===== src/rtl/cfg_space_arbiter_pkg.sv =====
// rtl/cfg_space_arbiter_pkg.sv - shared state encoding and default sizes for the config-space arbiter
package cfg_space_arbiter_pkg;

    typedef enum logic [1:0] {
        ST_IDLE = 2'b00,
        ST_BUSY = 2'b01,
        ST_DONE = 2'b10
    } arb_state_t;

    localparam int DEF_NUM_REQ     = 4;
    localparam int DEF_TIMEOUT_CYC = 64;
    localparam int DEF_DATA_WD     = 32;
    localparam int DEF_ADDR_WD     = 16;

endpackage


===== src/rtl/cfg_space_arbiter_if.sv =====
// rtl/cfg_space_arbiter_if.sv - requester and config-space bundle seen by the arbiter
interface cfg_space_arbiter_if
    import cfg_space_arbiter_pkg::*;
#(
    parameter int NUM_REQ = DEF_NUM_REQ,
    parameter int DATA_WD = DEF_DATA_WD,
    parameter int ADDR_WD = DEF_ADDR_WD
) ();
    logic [NUM_REQ-1:0]         APB_Request;
    logic [NUM_REQ*ADDR_WD-1:0] REQ_ADDR;
    logic [NUM_REQ*DATA_WD-1:0] REQ_DATA;
    logic [NUM_REQ*4-1:0]       REQ_STRB;
    logic [NUM_REQ-1:0]         REQ_WRITE;
    logic [NUM_REQ-1:0]         APB_Grant;

    logic                       CFG_Valid;
    logic [ADDR_WD-1:0]         CFG_ADDR;
    logic [DATA_WD-1:0]         CFG_DATA;
    logic [3:0]                 CFG_STRB;
    logic                       CFG_WRITE;
    logic                       CFG_ACK;
    logic                       CFG_RVALID;
    logic [DATA_WD-1:0]         CFG_RDATA;

    logic [NUM_REQ-1:0]         ConfigSp_ACKAPB;
    logic [NUM_REQ-1:0]         ConfigSp_APBValid;
    logic [DATA_WD-1:0]         ConfigSp_DATA;
    logic [NUM_REQ-1:0]         Timeout_ER;
    logic                       Arb_Busy;

    modport slave (
        input  APB_Request, REQ_ADDR, REQ_DATA, REQ_STRB, REQ_WRITE,
        input  CFG_ACK, CFG_RVALID, CFG_RDATA,
        output APB_Grant, CFG_Valid, CFG_ADDR, CFG_DATA, CFG_STRB, CFG_WRITE,
        output ConfigSp_ACKAPB, ConfigSp_APBValid, ConfigSp_DATA, Timeout_ER, Arb_Busy
    );

    modport master (
        output APB_Request, REQ_ADDR, REQ_DATA, REQ_STRB, REQ_WRITE,
        output CFG_ACK, CFG_RVALID, CFG_RDATA,
        input  APB_Grant, CFG_Valid, CFG_ADDR, CFG_DATA, CFG_STRB, CFG_WRITE,
        input  ConfigSp_ACKAPB, ConfigSp_APBValid, ConfigSp_DATA, Timeout_ER, Arb_Busy
    );
endinterface


===== src/rtl/cfg_space_arbiter_rr_priority_sel.sv =====
// rtl/cfg_space_arbiter_rr_priority_sel.sv - combinational round-robin pick starting after the last winner
module rr_priority_sel
    import cfg_space_arbiter_pkg::*;
#(
    parameter int NUM_REQ = DEF_NUM_REQ,
    parameter int IDX_WD  = (NUM_REQ > 1) ? $clog2(NUM_REQ) : 1
) (
    input  logic [NUM_REQ-1:0] req,
    input  logic [IDX_WD-1:0]  last_winner,
    output logic [NUM_REQ-1:0] sel,
    output logic [IDX_WD-1:0]  sel_idx
);
    logic found;

    // Offset k=1 is the highest priority slot, k=NUM_REQ is the last winner itself.
    always_comb begin
        sel     = '0;
        sel_idx = '0;
        found   = 1'b0;
        for (int k = 1; k <= NUM_REQ; k++) begin
            for (int i = 0; i < NUM_REQ; i++) begin
                if (!found && req[i] && (((int'(last_winner) + k) % NUM_REQ) == i)) begin
                    found   = 1'b1;
                    sel[i]  = 1'b1;
                    sel_idx = IDX_WD'(i);
                end
            end
        end
    end
endmodule


===== src/rtl/cfg_space_arbiter.sv =====
// rtl/cfg_space_arbiter.sv - shares one configuration space between NUM_REQ requesters with timeout abort
module cfg_space_arbiter
    import cfg_space_arbiter_pkg::*;
#(
    parameter int NUM_REQ     = DEF_NUM_REQ,
    parameter int DATA_WD     = DEF_DATA_WD,
    parameter int ADDR_WD     = DEF_ADDR_WD,
    parameter int TIMEOUT_CYC = DEF_TIMEOUT_CYC
) (
    input logic                PCLK,
    input logic                PRESET,
    cfg_space_arbiter_if.slave bus
);
    localparam int IDX_WD = (NUM_REQ > 1) ? $clog2(NUM_REQ) : 1;
    localparam int CNT_WD = (TIMEOUT_CYC > 1) ? $clog2(TIMEOUT_CYC) : 1;
    localparam logic [CNT_WD-1:0] CNT_LAST = CNT_WD'(TIMEOUT_CYC - 1);

    arb_state_t state, state_nxt;

    logic [NUM_REQ-1:0] pick_oh, win_oh;
    logic [IDX_WD-1:0]  pick_idx, win_idx, last_idx;
    logic [CNT_WD-1:0]  cnt;
    logic [ADDR_WD-1:0] pick_addr, cap_addr;
    logic [DATA_WD-1:0] pick_data, cap_data, rdata_q;
    logic [3:0]         pick_strb, cap_strb;
    logic               pick_write, cap_write;
    logic               acked, rd_hit, timed_out;
    logic               ack_now, tmo_now, rd_now;

    rr_priority_sel #(.NUM_REQ(NUM_REQ), .IDX_WD(IDX_WD)) u_sel (
        .req         (bus.APB_Request),
        .last_winner (last_idx),
        .sel         (pick_oh),
        .sel_idx     (pick_idx)
    );

    always_comb begin
        pick_addr  = '0;
        pick_data  = '0;
        pick_strb  = '0;
        pick_write = 1'b0;
        for (int i = 0; i < NUM_REQ; i++) begin
            if (pick_oh[i]) begin
                pick_addr  = bus.REQ_ADDR[i*ADDR_WD +: ADDR_WD];
                pick_data  = bus.REQ_DATA[i*DATA_WD +: DATA_WD];
                pick_strb  = bus.REQ_STRB[i*4 +: 4];
                pick_write = bus.REQ_WRITE[i];
            end
        end
    end

    always_ff @(posedge PCLK) begin
        if (PRESET) state <= ST_IDLE;
        else        state <= state_nxt;
    end

    // ACK has priority over a timeout landing in the same cycle.
    always_comb begin
        ack_now   = (state == ST_BUSY) && bus.CFG_ACK;
        tmo_now   = (state == ST_BUSY) && !bus.CFG_ACK && (cnt == CNT_LAST);
        rd_now    = ack_now && !cap_write && bus.CFG_RVALID;
        state_nxt = state;
        case (state)
            ST_IDLE: if (|bus.APB_Request) state_nxt = ST_BUSY;
            ST_BUSY: if (ack_now || tmo_now) state_nxt = ST_DONE;
            ST_DONE: state_nxt = ST_IDLE;
            default: state_nxt = ST_IDLE;
        endcase

        bus.APB_Grant         = (state == ST_BUSY) ? win_oh : '0;
        bus.CFG_Valid         = (state == ST_BUSY);
        bus.CFG_ADDR          = cap_addr;
        bus.CFG_DATA          = cap_data;
        bus.CFG_STRB          = cap_strb;
        bus.CFG_WRITE         = cap_write;
        bus.ConfigSp_ACKAPB   = (state == ST_DONE && acked)     ? win_oh : '0;
        bus.ConfigSp_APBValid = (state == ST_DONE && rd_hit)    ? win_oh : '0;
        bus.Timeout_ER        = (state == ST_DONE && timed_out) ? win_oh : '0;
        bus.ConfigSp_DATA     = rdata_q;
        bus.Arb_Busy          = (state != ST_IDLE);
    end

    always_ff @(posedge PCLK) begin
        if (PRESET) begin
            win_oh    <= '0;
            win_idx   <= '0;
            last_idx  <= IDX_WD'(NUM_REQ - 1);
            cnt       <= '0;
            cap_addr  <= '0;
            cap_data  <= '0;
            cap_strb  <= '0;
            cap_write <= 1'b0;
            acked     <= 1'b0;
            rd_hit    <= 1'b0;
            timed_out <= 1'b0;
            rdata_q   <= '0;
        end else begin
            case (state)
                ST_IDLE: begin
                    if (|bus.APB_Request) begin
                        win_oh    <= pick_oh;
                        win_idx   <= pick_idx;
                        cap_addr  <= pick_addr;
                        cap_data  <= pick_data;
                        cap_strb  <= pick_strb;
                        cap_write <= pick_write;
                    end
                end
                ST_BUSY: begin
                    if (cnt != CNT_LAST) cnt <= cnt + 1'b1;
                    acked     <= ack_now;
                    rd_hit    <= rd_now;
                    timed_out <= tmo_now;
                    if (rd_now) rdata_q <= bus.CFG_RDATA;
                end
                ST_DONE: begin
                    last_idx  <= win_idx;
                    cnt       <= '0;
                    acked     <= 1'b0;
                    rd_hit    <= 1'b0;
                    timed_out <= 1'b0;
                end
                default: ;
            endcase
        end
    end
endmodule


===== src/flat_wrapper.sv =====
// flat-port wrapper written by rule: the top's interface ports become plain ports
module cfg_space_arbiter_flat import cfg_space_arbiter_pkg::*;
#(
    parameter int NUM_REQ     = DEF_NUM_REQ,
    parameter int DATA_WD     = DEF_DATA_WD,
    parameter int ADDR_WD     = DEF_ADDR_WD,
    parameter int TIMEOUT_CYC = DEF_TIMEOUT_CYC
)
  (PCLK, PRESET, bus_APB_Request, bus_REQ_ADDR, bus_REQ_DATA, bus_REQ_STRB, bus_REQ_WRITE, bus_CFG_ACK, bus_CFG_RVALID, bus_CFG_RDATA, bus_APB_Grant, bus_CFG_Valid, bus_CFG_ADDR, bus_CFG_DATA, bus_CFG_STRB, bus_CFG_WRITE, bus_ConfigSp_ACKAPB, bus_ConfigSp_APBValid, bus_ConfigSp_DATA, bus_Timeout_ER, bus_Arb_Busy);
  cfg_space_arbiter_if #(.NUM_REQ(NUM_REQ), .DATA_WD(DATA_WD), .ADDR_WD(ADDR_WD)) bus_i ();
  input logic PCLK;
  input logic PRESET;
  input wire logic [$bits(bus_i.APB_Request)-1:0] bus_APB_Request;
  input wire logic [$bits(bus_i.REQ_ADDR)-1:0] bus_REQ_ADDR;
  input wire logic [$bits(bus_i.REQ_DATA)-1:0] bus_REQ_DATA;
  input wire logic [$bits(bus_i.REQ_STRB)-1:0] bus_REQ_STRB;
  input wire logic [$bits(bus_i.REQ_WRITE)-1:0] bus_REQ_WRITE;
  input wire logic [$bits(bus_i.CFG_ACK)-1:0] bus_CFG_ACK;
  input wire logic [$bits(bus_i.CFG_RVALID)-1:0] bus_CFG_RVALID;
  input wire logic [$bits(bus_i.CFG_RDATA)-1:0] bus_CFG_RDATA;
  output wire logic [$bits(bus_i.APB_Grant)-1:0] bus_APB_Grant;
  output wire logic [$bits(bus_i.CFG_Valid)-1:0] bus_CFG_Valid;
  output wire logic [$bits(bus_i.CFG_ADDR)-1:0] bus_CFG_ADDR;
  output wire logic [$bits(bus_i.CFG_DATA)-1:0] bus_CFG_DATA;
  output wire logic [$bits(bus_i.CFG_STRB)-1:0] bus_CFG_STRB;
  output wire logic [$bits(bus_i.CFG_WRITE)-1:0] bus_CFG_WRITE;
  output wire logic [$bits(bus_i.ConfigSp_ACKAPB)-1:0] bus_ConfigSp_ACKAPB;
  output wire logic [$bits(bus_i.ConfigSp_APBValid)-1:0] bus_ConfigSp_APBValid;
  output wire logic [$bits(bus_i.ConfigSp_DATA)-1:0] bus_ConfigSp_DATA;
  output wire logic [$bits(bus_i.Timeout_ER)-1:0] bus_Timeout_ER;
  output wire logic [$bits(bus_i.Arb_Busy)-1:0] bus_Arb_Busy;
  assign bus_i.APB_Request = bus_APB_Request;
  assign bus_i.REQ_ADDR = bus_REQ_ADDR;
  assign bus_i.REQ_DATA = bus_REQ_DATA;
  assign bus_i.REQ_STRB = bus_REQ_STRB;
  assign bus_i.REQ_WRITE = bus_REQ_WRITE;
  assign bus_i.CFG_ACK = bus_CFG_ACK;
  assign bus_i.CFG_RVALID = bus_CFG_RVALID;
  assign bus_i.CFG_RDATA = bus_CFG_RDATA;
  assign bus_APB_Grant = bus_i.APB_Grant;
  assign bus_CFG_Valid = bus_i.CFG_Valid;
  assign bus_CFG_ADDR = bus_i.CFG_ADDR;
  assign bus_CFG_DATA = bus_i.CFG_DATA;
  assign bus_CFG_STRB = bus_i.CFG_STRB;
  assign bus_CFG_WRITE = bus_i.CFG_WRITE;
  assign bus_ConfigSp_ACKAPB = bus_i.ConfigSp_ACKAPB;
  assign bus_ConfigSp_APBValid = bus_i.ConfigSp_APBValid;
  assign bus_ConfigSp_DATA = bus_i.ConfigSp_DATA;
  assign bus_Timeout_ER = bus_i.Timeout_ER;
  assign bus_Arb_Busy = bus_i.Arb_Busy;
  cfg_space_arbiter #(.NUM_REQ(NUM_REQ), .DATA_WD(DATA_WD), .ADDR_WD(ADDR_WD), .TIMEOUT_CYC(TIMEOUT_CYC)) u_core (.PCLK(PCLK), .PRESET(PRESET), .bus(bus_i));
endmodule

===== config.mk =====
export PLATFORM = asap7
export DESIGN_NAME = cfg_space_arbiter_flat
export DESIGN_NICKNAME = d
export VERILOG_FILES = /design/src/rtl/cfg_space_arbiter_pkg.sv /design/src/rtl/cfg_space_arbiter_if.sv /design/src/rtl/cfg_space_arbiter_rr_priority_sel.sv /design/src/rtl/cfg_space_arbiter.sv /design/src/flat_wrapper.sv
export SDC_FILE = /design/constraint.sdc
export NUM_CORES = 1
export LEC_CHECK = 0
export BUFFER_PORTS_ARGS = -buffer_cell BUFx2_ASAP7_75t_R
export CAP_MARGIN = 5
export CORE_UTILIZATION = 52
export CORNER = WC
export DETAILED_ROUTE_END_ITERATION = 16
export PLACE_DENSITY = 0.88
export SLEW_MARGIN = 20
export SYNTH_ARGS = -nofsm -noshare
export SYNTH_HDL_FRONTEND = slang
export SYNTH_SLANG_ARGS = --single-unit

===== constraint.sdc =====
# times in ps, capacitances in fF
create_clock -name PCLK -period 670 [get_ports PCLK]
set_input_delay 100.5 -clock PCLK [delete_from_list [all_inputs] [get_ports PCLK]]
set_output_delay 100.5 -clock PCLK [all_outputs]
set_load 5 [all_outputs]

## Word-level counts from Yosys, hierarchy flattened

Cells that the tools add are included.

- Register bits: 104
- Input port bits: 252
- Output and inout port bits: 103

- $add $sub $neg: 5
- Eq/ne operators: 19
- Muxes and demuxes: 73
- Bitwise gates (word level): 4
- Reductions and logical operators: 73

Operators by type and width:

| operator | count |
|---|---|
| 32-bit zero test | 4 |
| 32-bit two-way mux | 4 |
| 16-bit two-way mux | 4 |
| 1-bit logical AND | 39 |
| 1-bit two-way mux | 35 |
| 2-bit two-way mux | 16 |
| 4-bit two-way mux | 8 |
| 3-bit equality test (second input constant) | 8 |
| 1-bit zero test | 17 |
| 3-bit by 2-bit equality test with 1-bit output (second input constant) | 4 |
| 6-bit case mux with 2 select lines | 1 |
| 2-bit AND reduction | 4 |
| 2-bit OR reduction | 4 |
| 6-bit by 1-bit adder with 6-bit output (second input constant) | 1 |
| 6-bit equality test (second input constant) | 1 |
| 6-bit two-way mux | 1 |
| 2-bit by 1-bit != test with 1-bit output (second input constant) | 3 |
| 6-bit != test (second input constant) | 1 |
| 1-bit case mux with 2 select lines | 3 |
| 2-bit by 1-bit adder with 2-bit output (second input constant) | 2 |
| 2-bit adder (second input constant) | 2 |
| 1-bit bitwise AND (first input constant) | 4 |
| 2-bit case mux with 2 select lines | 1 |
| 2-bit nonzero test | 2 |
| other kinds (5) | 5 |

## Logic depth before layout (Yosys ltp)

Gate-level depths: netlist of run 1.

- Depth in word-level cells: 67
- Depth in mapped cells: 8
- Mapped depth without buffers: 6

## Hierarchy

From an unflattened synthesis of run 1, not the netlist that was laid out.

- Cells, all modules: 974
- Area, all modules: 104.597 um^2

Modules (own cells, without submodules):

| module | times used | cells an instance | area an instance (um^2) | seq. area each (um^2) |
|---|---|---|---|---|
| cfg_space_arbiter | 1 | 943 | 101.579 | 30.326 |
| rr_priority_sel | 1 | 31 | 3.018 | 0.000 |

## Worst setup path after synthesis of run 1

Ideal clock, no wire load.

- Path type: reg-to-reg
- Start: register u_core.last_idx[1]
- End: register u_core.cap_addr[14], in the netlist u_core.bus.CFG_ADDR[14]
- Setup time: 7.9 ps
- Arrival time: 414.3 ps
- Data required time: 662.1 ps
- Setup slack: 247.8 ps
- Stages on the path, launching flop included: 9
- Cell sequence: DFFHQNx1 -> AO21x1 -> NAND2x1 -> OA211x2 -> BUFx6f -> BUFx6f -> AO222x2 -> OA211x2 -> BUFx6f

- Cells in the longest elaborated chain, start to end: 67
- Elaborated cells between the ends (all ways): 108
- Those cells by class: 4 x add/sub; 12 x eq/ne; 34 x mux; 4 x bitwise; 54 x reduce/logical

Ends and longest elaborated chain:

| element | line | source |
|---|---|---|
| from (decl) | cfg_space_arbiter.sv:21 | `logic [IDX_WD-1:0] pick_idx, win_idx, last_idx;` |
| from (signal assigned) | cfg_space_arbiter.sv:87 | `last_idx <= IDX_WD'(NUM_REQ - 1);` |
| from (signal assigned) | cfg_space_arbiter.sv:117 | `last_idx <= win_idx;` |
| 2-bit by 1-bit adder with 2-bit output | cfg_space_arbiter_rr_priority_sel.sv:22 | `if (!found && req[i] && (((int'(last_winner) + k) % NUM_REQ) == i)) begin` |
| 2-bit OR reduction (no line) | n/a |  |
| 1-bit bitwise AND (no line) | n/a |  |
| 32-bit zero test | cfg_space_arbiter_rr_priority_sel.sv:22 |  |
| 1-bit logical AND | cfg_space_arbiter_rr_priority_sel.sv:22 |  |
| 1-bit two-way mux | cfg_space_arbiter_rr_priority_sel.sv:22 |  |
| 1-bit zero test | cfg_space_arbiter_rr_priority_sel.sv:22 |  |
| 1-bit logical AND (2 in a row) | cfg_space_arbiter_rr_priority_sel.sv:22 |  |
| (+48 left out) | n/a |  |
| 1-bit two-way mux | cfg_space_arbiter_rr_priority_sel.sv:22 |  |
| 1-bit zero test | cfg_space_arbiter_rr_priority_sel.sv:22 |  |
| 1-bit logical AND (2 in a row) | cfg_space_arbiter_rr_priority_sel.sv:22 |  |
| 1-bit two-way mux | cfg_space_arbiter_rr_priority_sel.sv:22 |  |
| 1-bit zero test | cfg_space_arbiter_rr_priority_sel.sv:22 |  |
| 1-bit logical AND (2 in a row) | cfg_space_arbiter_rr_priority_sel.sv:22 |  |
| 1-bit two-way mux | cfg_space_arbiter_rr_priority_sel.sv:22 |  |
| 16-bit two-way mux * | cfg_space_arbiter.sv:43 | `if (pick_oh[i]) begin` |
| to (signal assigned) | cfg_space_arbiter.sv:103 | `cap_addr <= pick_addr;` |
| to (decl) | cfg_space_arbiter.sv:23 | `logic [ADDR_WD-1:0] pick_addr, cap_addr;` |

Every way passes the cells marked *; elsewhere a longest branch is shown, timed or not.
A chain may end at the register's enable or synchronous reset.

## Worst setup path in the final report of run 1

- Start: register u_core.state[0]
- End: output port bus_CFG_Valid

- Cells in the longest elaborated chain, start to end: 1

Ends and longest elaborated chain:

| element | line | source |
|---|---|---|
| from (decl) | cfg_space_arbiter.sv:18 | `arb_state_t state, state_nxt;` |
| from (signal assigned) | cfg_space_arbiter.sv:54 | `else state <= state_nxt;` |
| 2-bit by 1-bit equality test with 1-bit output | cfg_space_arbiter.sv:71 | `bus.CFG_Valid = (state == ST_BUSY);` |
| to (decl) | flat_wrapper.sv:22 | `output wire logic [$bits(bus_i.CFG_Valid)-1:0] bus_CFG_Valid;` |

No other way between the ends.

==> results of run 1 <==
final cells by class:
cell class	count	area, µm²	share of cell area (%)
Multi-Input combinational cell	376	40.9	37.9
Sequential cell	104	30.3	28.1
Timing Repair Buffer	371	28.0	26.0
Inverter	96	4.27	3.96
Tap cell	96	2.80	2.60
Clock buffer	13	1.47	1.37
how the worst max path moves through the flow:
| stage | to | depth (start not counted) |
|---|---|---|
| 6_report | bus_CFG_Valid | 5 |
| 4_1_cts | bus_CFG_Valid | 5 |
| 5_1_grt | bus_CFG_Valid | 5 |
| 2_1_floorplan | u_core.bus.CFG_ADDR[14] | 8 |
| 3_5_place_dp | u_core.cnt[0] | 7 |
| 3_3_place_gp | u_core.bus.CFG_ADDR[7] | 7 |
per-stage QoR:
step	total power [W]	setup WS [ps]	std cells	area [µm²]	utilization, %
6_report	0.000410	52.1	1056	108	62.9
5_1_grt	0.000423	29.6	1056	108	62.9
4_1_cts	0.000411	48.6	1055	107	62.7
3_5_place_dp	0.000342	162	1042	106	61.8
3_3_place_gp	0.000340	156	1040	106	61.6
2_1_floorplan	0.000330	248	731	91.4	-
logic make-up after synthesis:
logic type                synth area share, %
AOI/OAI and AO/OA                        33.2
xor gates and xnor gates                0.175
buffers and inverters                    22.1
DFF                                      33.2
and+or+nand+nor                          11.3
state kept, by name, indices dropped and copies added (netlist names):
name and cells:
u_core.win_oh 4, u_core.bus.CFG_DATA 32, u_core.acked 1, u_core.rd_hit 1
u_core.bus.ConfigSp_DATA 32, u_core.bus.CFG_STRB 4, u_core.cnt 6, u_core.last_idx 2
u_core.win_idx 2, u_core.state 2, u_core.bus.CFG_WRITE 1, u_core.bus.CFG_ADDR 16
u_core.timed_out 1
cells in the final DEF (no fill, tap or decap), drive strengths merged:
cell / instances
BUF: 384
DFFHQN: 104
INV: 96
OA211: 94
AO21: 94
NAND2: 70
AO222: 53
NOR2: 24
OR3: 10
OA21: 9
AND3: 6
AOI21: 5
OR4: 3
AND2: 3
OA33: 2
XNOR2: 1
OAI21: 1
OR2: 1
report_power, final:
| group | internal, W | switching [W] | total, W |
|---|---|---|---|
| logic | 0.0000762 | 0.0000786 | 0.000156 |
| registers | 0.000168 | 0.0000123 | 0.000180 |
| clock network | 0.0000311 | 0.0000432 | 0.0000743 |
synthesized netlist by cell type (all sizes together):
| master | instances | share of area, % |
|---|---|---|
| OR4 | 3 | 0.33 |
| AND3 | 6 | 0.57 |
| XNOR2 | 1 | 0.18 |
| BUF | 155 | 17 |
| AOI21 | 5 | 0.64 |
| INV | 96 | 4.7 |
| AND2 | 3 | 0.29 |
| OAI21 | 1 | 0.13 |
| OA211 | 94 | 12 |
| AO222 | 53 | 10 |
| AO21 | 94 | 9.0 |
| NOR2 | 24 | 2.3 |
| DFFHQN | 104 | 33 |
| OR3 | 10 | 0.96 |
| OA33 | 2 | 0.32 |
| OR2 | 1 | 0.096 |
| OA21 | 9 | 1.0 |
| NAND2 | 70 | 6.8 |
routing by layer:
layer	vias to the layer above	GRT usage [%]	wire (µm)
M1	2935	-	-
M2	3806	24.1	795
M3	633	21.1	995
M4	162	8.85	416
M5	0	5.99	188
M6	0	0	0
M7	-	0	0
worst max-delay path, delay by kind of cell (launching register included):
family        cells  cell delay, ps
flops             1             141
simple gates      1              65
buf+inv           4             213
==> metrics, run 1 <==
status finished clean; Die X-Extent 15.3 µm; Num CTS Buffers 9; clock skew 7.27 ps; CTS H-tree lvls 3; Slew Viols, Final 0; syn nets 983; vias in the first global route 7244; fillers 888; postcts setup bufs 0; Clock Pin Slew Worst Setup and Hold Paths 42 ps; maxcap violations 0; # setup viols final 0; crit share post-route 92.2%; setup TNS 0 ps; Reg2Reg Depth 7; initial DRC count 263; largest net degree at the start of global routing 95; Avg Synthesized Cell Area 0.125 µm²; Core Area 171 µm²; Worst-Margin Slew 187 ps; wirelength, routed 2400 µm; PD cells 3810 nW/µm²; fmax 1620 MHz; drt drc 0; CP Max Fanout 42; CP max-delay cell DFFHQNx1; per-cell routed wire length 2.27 µm; Seq/Total Area, Yosys 33.2%; Layout area overhead 17.9%; min-delay src bus_CFG_ACK; clock latency on the worst-skew pair 95 ps; #FFs+latches synth 104; worst min-delay path class in2reg; CTS Hold Bufs 0; Leakage 1320 nW; nets@finish 1210; final hold slack 47.5 ps; setup slack, reg-to-reg 154 ps; GRT Overall Usage 12.1%; die area 233 µm²; IO Port Bufs 354; Critical Path Source u_core.state[0]; RSZ-0062 raised after global routing false; critical path type reg2out; final hold vios 0; Routed Antenna Nets 0; post-detail-place hpwl 1900 µm; Syn Inst Count 731; hold path endpoint u_core.timed_out; Critical Path Sink Type output pin; Via Count 7536; VDD IR max 1.23 mV; Clock Path Buffers 2; Min Clock Period, post-route 618 ps; synth unique cells 24; clk root buf BUFx4; clock sinks 104; CTS-repair resized insts 0; Max-slew headroom 41.5%; first-pass GRT wire length 3560 µm; initial core utilization 53.3%; RePlAce Congestion 0.582; Worst setup SP type flip-flop; share of cells above drive strength 1 57.6%; Reg-to-Reg Start u_core.state[0]; DRT Pass-1 Iters 4; Reg-to-Reg End u_core.cnt[0]; FP Rows 48; IO Count 355; Ant. Diodes 0; crit-path max cell delay 141 ps; synth warn 1; mapped cell area 91.4 µm²; vias per cell 7.14; CTS tree done; Die H 15.3 µm; Critical Path AT 517 ps; required time of the critical path 570 ps; grt ovf 0; critical path, cell by cell INVx3, NAND2x1, INVx2, BUFx3, BUFx2; worst hold stages 3
Power figures use the tool's default switching activity.
==> run 2: changes to the inputs <==
- CORE_UTILIZATION: 52 -> 54
- SYNTH_HIERARCHICAL: unset -> 1
- SYNTH_MINIMUM_KEEP_SIZE: unset -> 0
==> run 2 against run 1 <==
Net effect:
- first-iteration DRC count up 22%
- via count is 21% higher
- sequential share of layout area down 3.8 points
- largest cell class unchanged
==> metrics, run 2 <==
status finished clean; IO Port Bufs 354 (unchanged); most frequent cells in the layout 359 x BUFx2, 169 x AO21x1, 152 x INVx1, 104 x DFFHQNx1, 92 x OA211x2; required time of the critical path 570 ps (about the same); Sequential Power Share 37.8% (-6.1 points); Routed Antenna Nets 0 (unchanged); Critical Path Sink Type output pin; setup TNS 0 ps (unchanged); Avg Synthesized Cell Area 0.107 µm² (-14%); WL M2 889 µm (+12%); Via Count 9129 (+21%); clock skew 9.44 ps (+2.17 ps); share of cells above drive strength 1 46.7% (-11 points); Gate power share 40.9% (+2.9 points); mapped cell area 105 µm² (+14%); CTS-repair resized insts 0 (unchanged); P_sw 0.000166 W (+23%); # setup viols final 0 (unchanged); Die X-Extent 15.9 µm (+4.3%); syn nets 1226 (+25%); Ant. Diodes 0 (unchanged); clock latency on the worst-skew pair 103 ps (+8 ps); FF+latch area 30.3 µm² (unchanged); synth unique cells 29 (+21%); crit path buf inv count 3 (-1); worst min-delay path class in2reg; #FFs+latches synth 104 (unchanged); switching part of the total power 35.3% (+2.6 points); Post-synth top cells 169 x AO21x1, 154 x INVx1, 130 x BUFx2; wirelength, routed 2780 µm (+16%); RSZ-0062 raised after global routing false; Die H 15.9 µm (+4.3%); postcts setup bufs 0 (unchanged); Area after DPL 122 µm² (+15%); post-detail-place hpwl 2090 µm (+10%); Worst setup SP type flip-flop; initial DRC count 320 (+22%); most common cell after layout, fill and taps aside BUFx2; Syn Inst Count 974 (+33%); setup slack, reg-to-reg 114 ps (-40 ps); Slew Viols, Final 0 (unchanged); critical path, cell by cell INVx1, NAND2x1, INVx2, BUFx2; largest area contributor in the netlist DFFHQNx1; Core Area 191 µm² (+11%); Critical Path AT 504 ps (-14 ps); Min Clock Period, post-route 604 ps (-13.7 ps); clock share of power 21.3% (+3.2 points); WP depth 4 (-1); RePlAce Congestion 0.581 (about the same); fillers 1013 (+14%); area of the multi-input gates 53.4 µm² (+31%); top cells by area, synth DFFHQNx1 29%, AO21x1 14%, OA211x2 10%, BUFx2 9.1%, AOI21x1 6.8%; CP Max Fanout 13 (-69%); WL M3 1180 µm (+18%); final hold vios 0 (unchanged); Seq/Total Area, Yosys 29.0% (-4.2 points); Post-synth ARST share 0% (unchanged); Num CTS Buffers 9 (unchanged); Clock Path Buffers 2 (unchanged); GRT Overall Usage 12.7% (+0.63 points); cell-internal power 0.000302 W (+9.7%); wire length on M4 490 µm (+18%); clock sinks 104 (unchanged); drt drc 0 (unchanged); die area 253 µm² (+8.8%); largest net degree at the start of global routing 69 (-27%); Top FF cell, synth DFFHQNx1; worst hold stages 3 (unchanged); clk root buf BUFx4; Reg2Reg Depth 9 (+2); crit share post-route 90.2% (-2.0 points); Worst-Margin Slew 250 ps (+62.5 ps); Leakage 1550 nW (+18%); FP Rows 51 (+6.3%); most frequent cell after synthesis AO21x1; critical path type reg2out; synth warn 34 (+33); nets@finish 1435 (+19%); CP max-delay cell DFFHQNx1; Layout area overhead 19.2%; fin area 125 µm² (+16%); vias in the first global route 8393 (+16%); Clock Pin Slew Worst Setup and Hold Paths 56 ps (+14 ps); Yosys top cell area share 29.0% (-4.2 points); DRT Pass-1 Iters 4 (unchanged); vias per cell 7.08 (-0.84%); VDD IR max 1.40 mV (+14%); Max-slew headroom 22.0% (-20 points); Crit path max-delay family buffers and inverters; fmax 1650 MHz (+2.3%); IO Count 355 (unchanged); per-cell routed wire length 2.15 µm (-5.0%); grt ovf 0 (unchanged); CTS Hold Bufs 0 (unchanged); initial core utilization 54.7% (+1.4 points); CTS H-tree lvls 3 (unchanged); first-pass GRT wire length 4100 µm (+15%); PD cells 3760 nW/µm² (-1.3%); CTS tree done; maxcap violations 0 (unchanged); crit-path max cell delay 146 ps (+5 ps)
-- run 2: cell types whose count changed after synthesis, sizes merged, moves of 3 or more --
| cell | change |
|---|---|
| AND3 | +49 |
| AO21 | +75 |
| AO222 | -53 |
| AOI21 | +56 |
| AOI221 | +3 |
| BUF | +20 |
| INV | +61 |
| NAND2 | -25 |
| NOR2 | -7 |
| OA21 | +51 |
| OR3 | +3 |
-- run 2: power by group through the flow --
stage	sequential, W	combinational (W)	clock (W)
final	0.000177	0.000192	0.0000997
after global routing	0.000178	0.000200	0.000104
after CTS	0.000177	0.000192	0.0000996
after detailed placement	0.000183	0.000191	0
after global placement	0.000183	0.000190	0
after floorplan	0.000181	0.000165	0
-- run 2: logic make-up after synthesis --
logic type / share of synthesized area, %
AOI/OAI and AO/OA: 38.7
DFF: 29.0
buffers and inverters: 19.9
and+or+nand+nor: 12.4
-- run 2: path summary, 6_finish.rpt --
check | startpoint | end
max | u_core/state[0] | bus_CFG_Valid
min | bus_CFG_ACK | u_core/timed_out
max reg2reg | u_core/last_idx[1] | u_core/bus.CFG_ADDR[12]
min reg2reg | u_core/cnt[4] | u_core/cnt[4]
-- run 2: area by class of cell --
cell class                      instances  area share (%)
Sequential cell                       104            24.3
Timing Repair Buffer                  373            22.3
Tap cell                              102            2.39
Multi-Input combinational cell        538            42.8
Clock buffer                           10            1.09
Clock inverter                          6            1.46
Inverter                              157            5.59
-- run 2: tightest hold or removal path: cells and delay by family --
family | cells | cell delay (ps)
and+or+nand+nor | 1 | 24
buffers and inverters | 1 | 21
AOI/OAI and AO/OA | 1 | 13
-- run 2: metal layers --
| layer | part of all wire, % | GRT usage (%) | up-vias |
|---|---|---|---|
| M6 | 0 | 0 | 2 |
| M2 | 32 | 26.7 | 4518 |
| M4 | 18 | 7.75 | 199 |
| M7 | 0 | 0 | - |
| M1 | - | - | 3595 |
| M5 | 8.0 | 5.42 | 2 |
| M3 | 42 | 23.1 | 813 |
-- run 2: stage by stage --
stage	instances	total power, W	worst slack (ps)	hold WS [ps]	util [%]
global route	1290	0.000482	43.5	17.5	65.2
global placement	1274	0.000373	135	93.5	63.6
CTS	1290	0.000468	66.9	21.9	65.2
finish	1290	0.000469	65.8	26.2	65.2
floorplan	974	0.000346	151	89.2	-
detailed placement	1274	0.000374	134	94.1	63.6
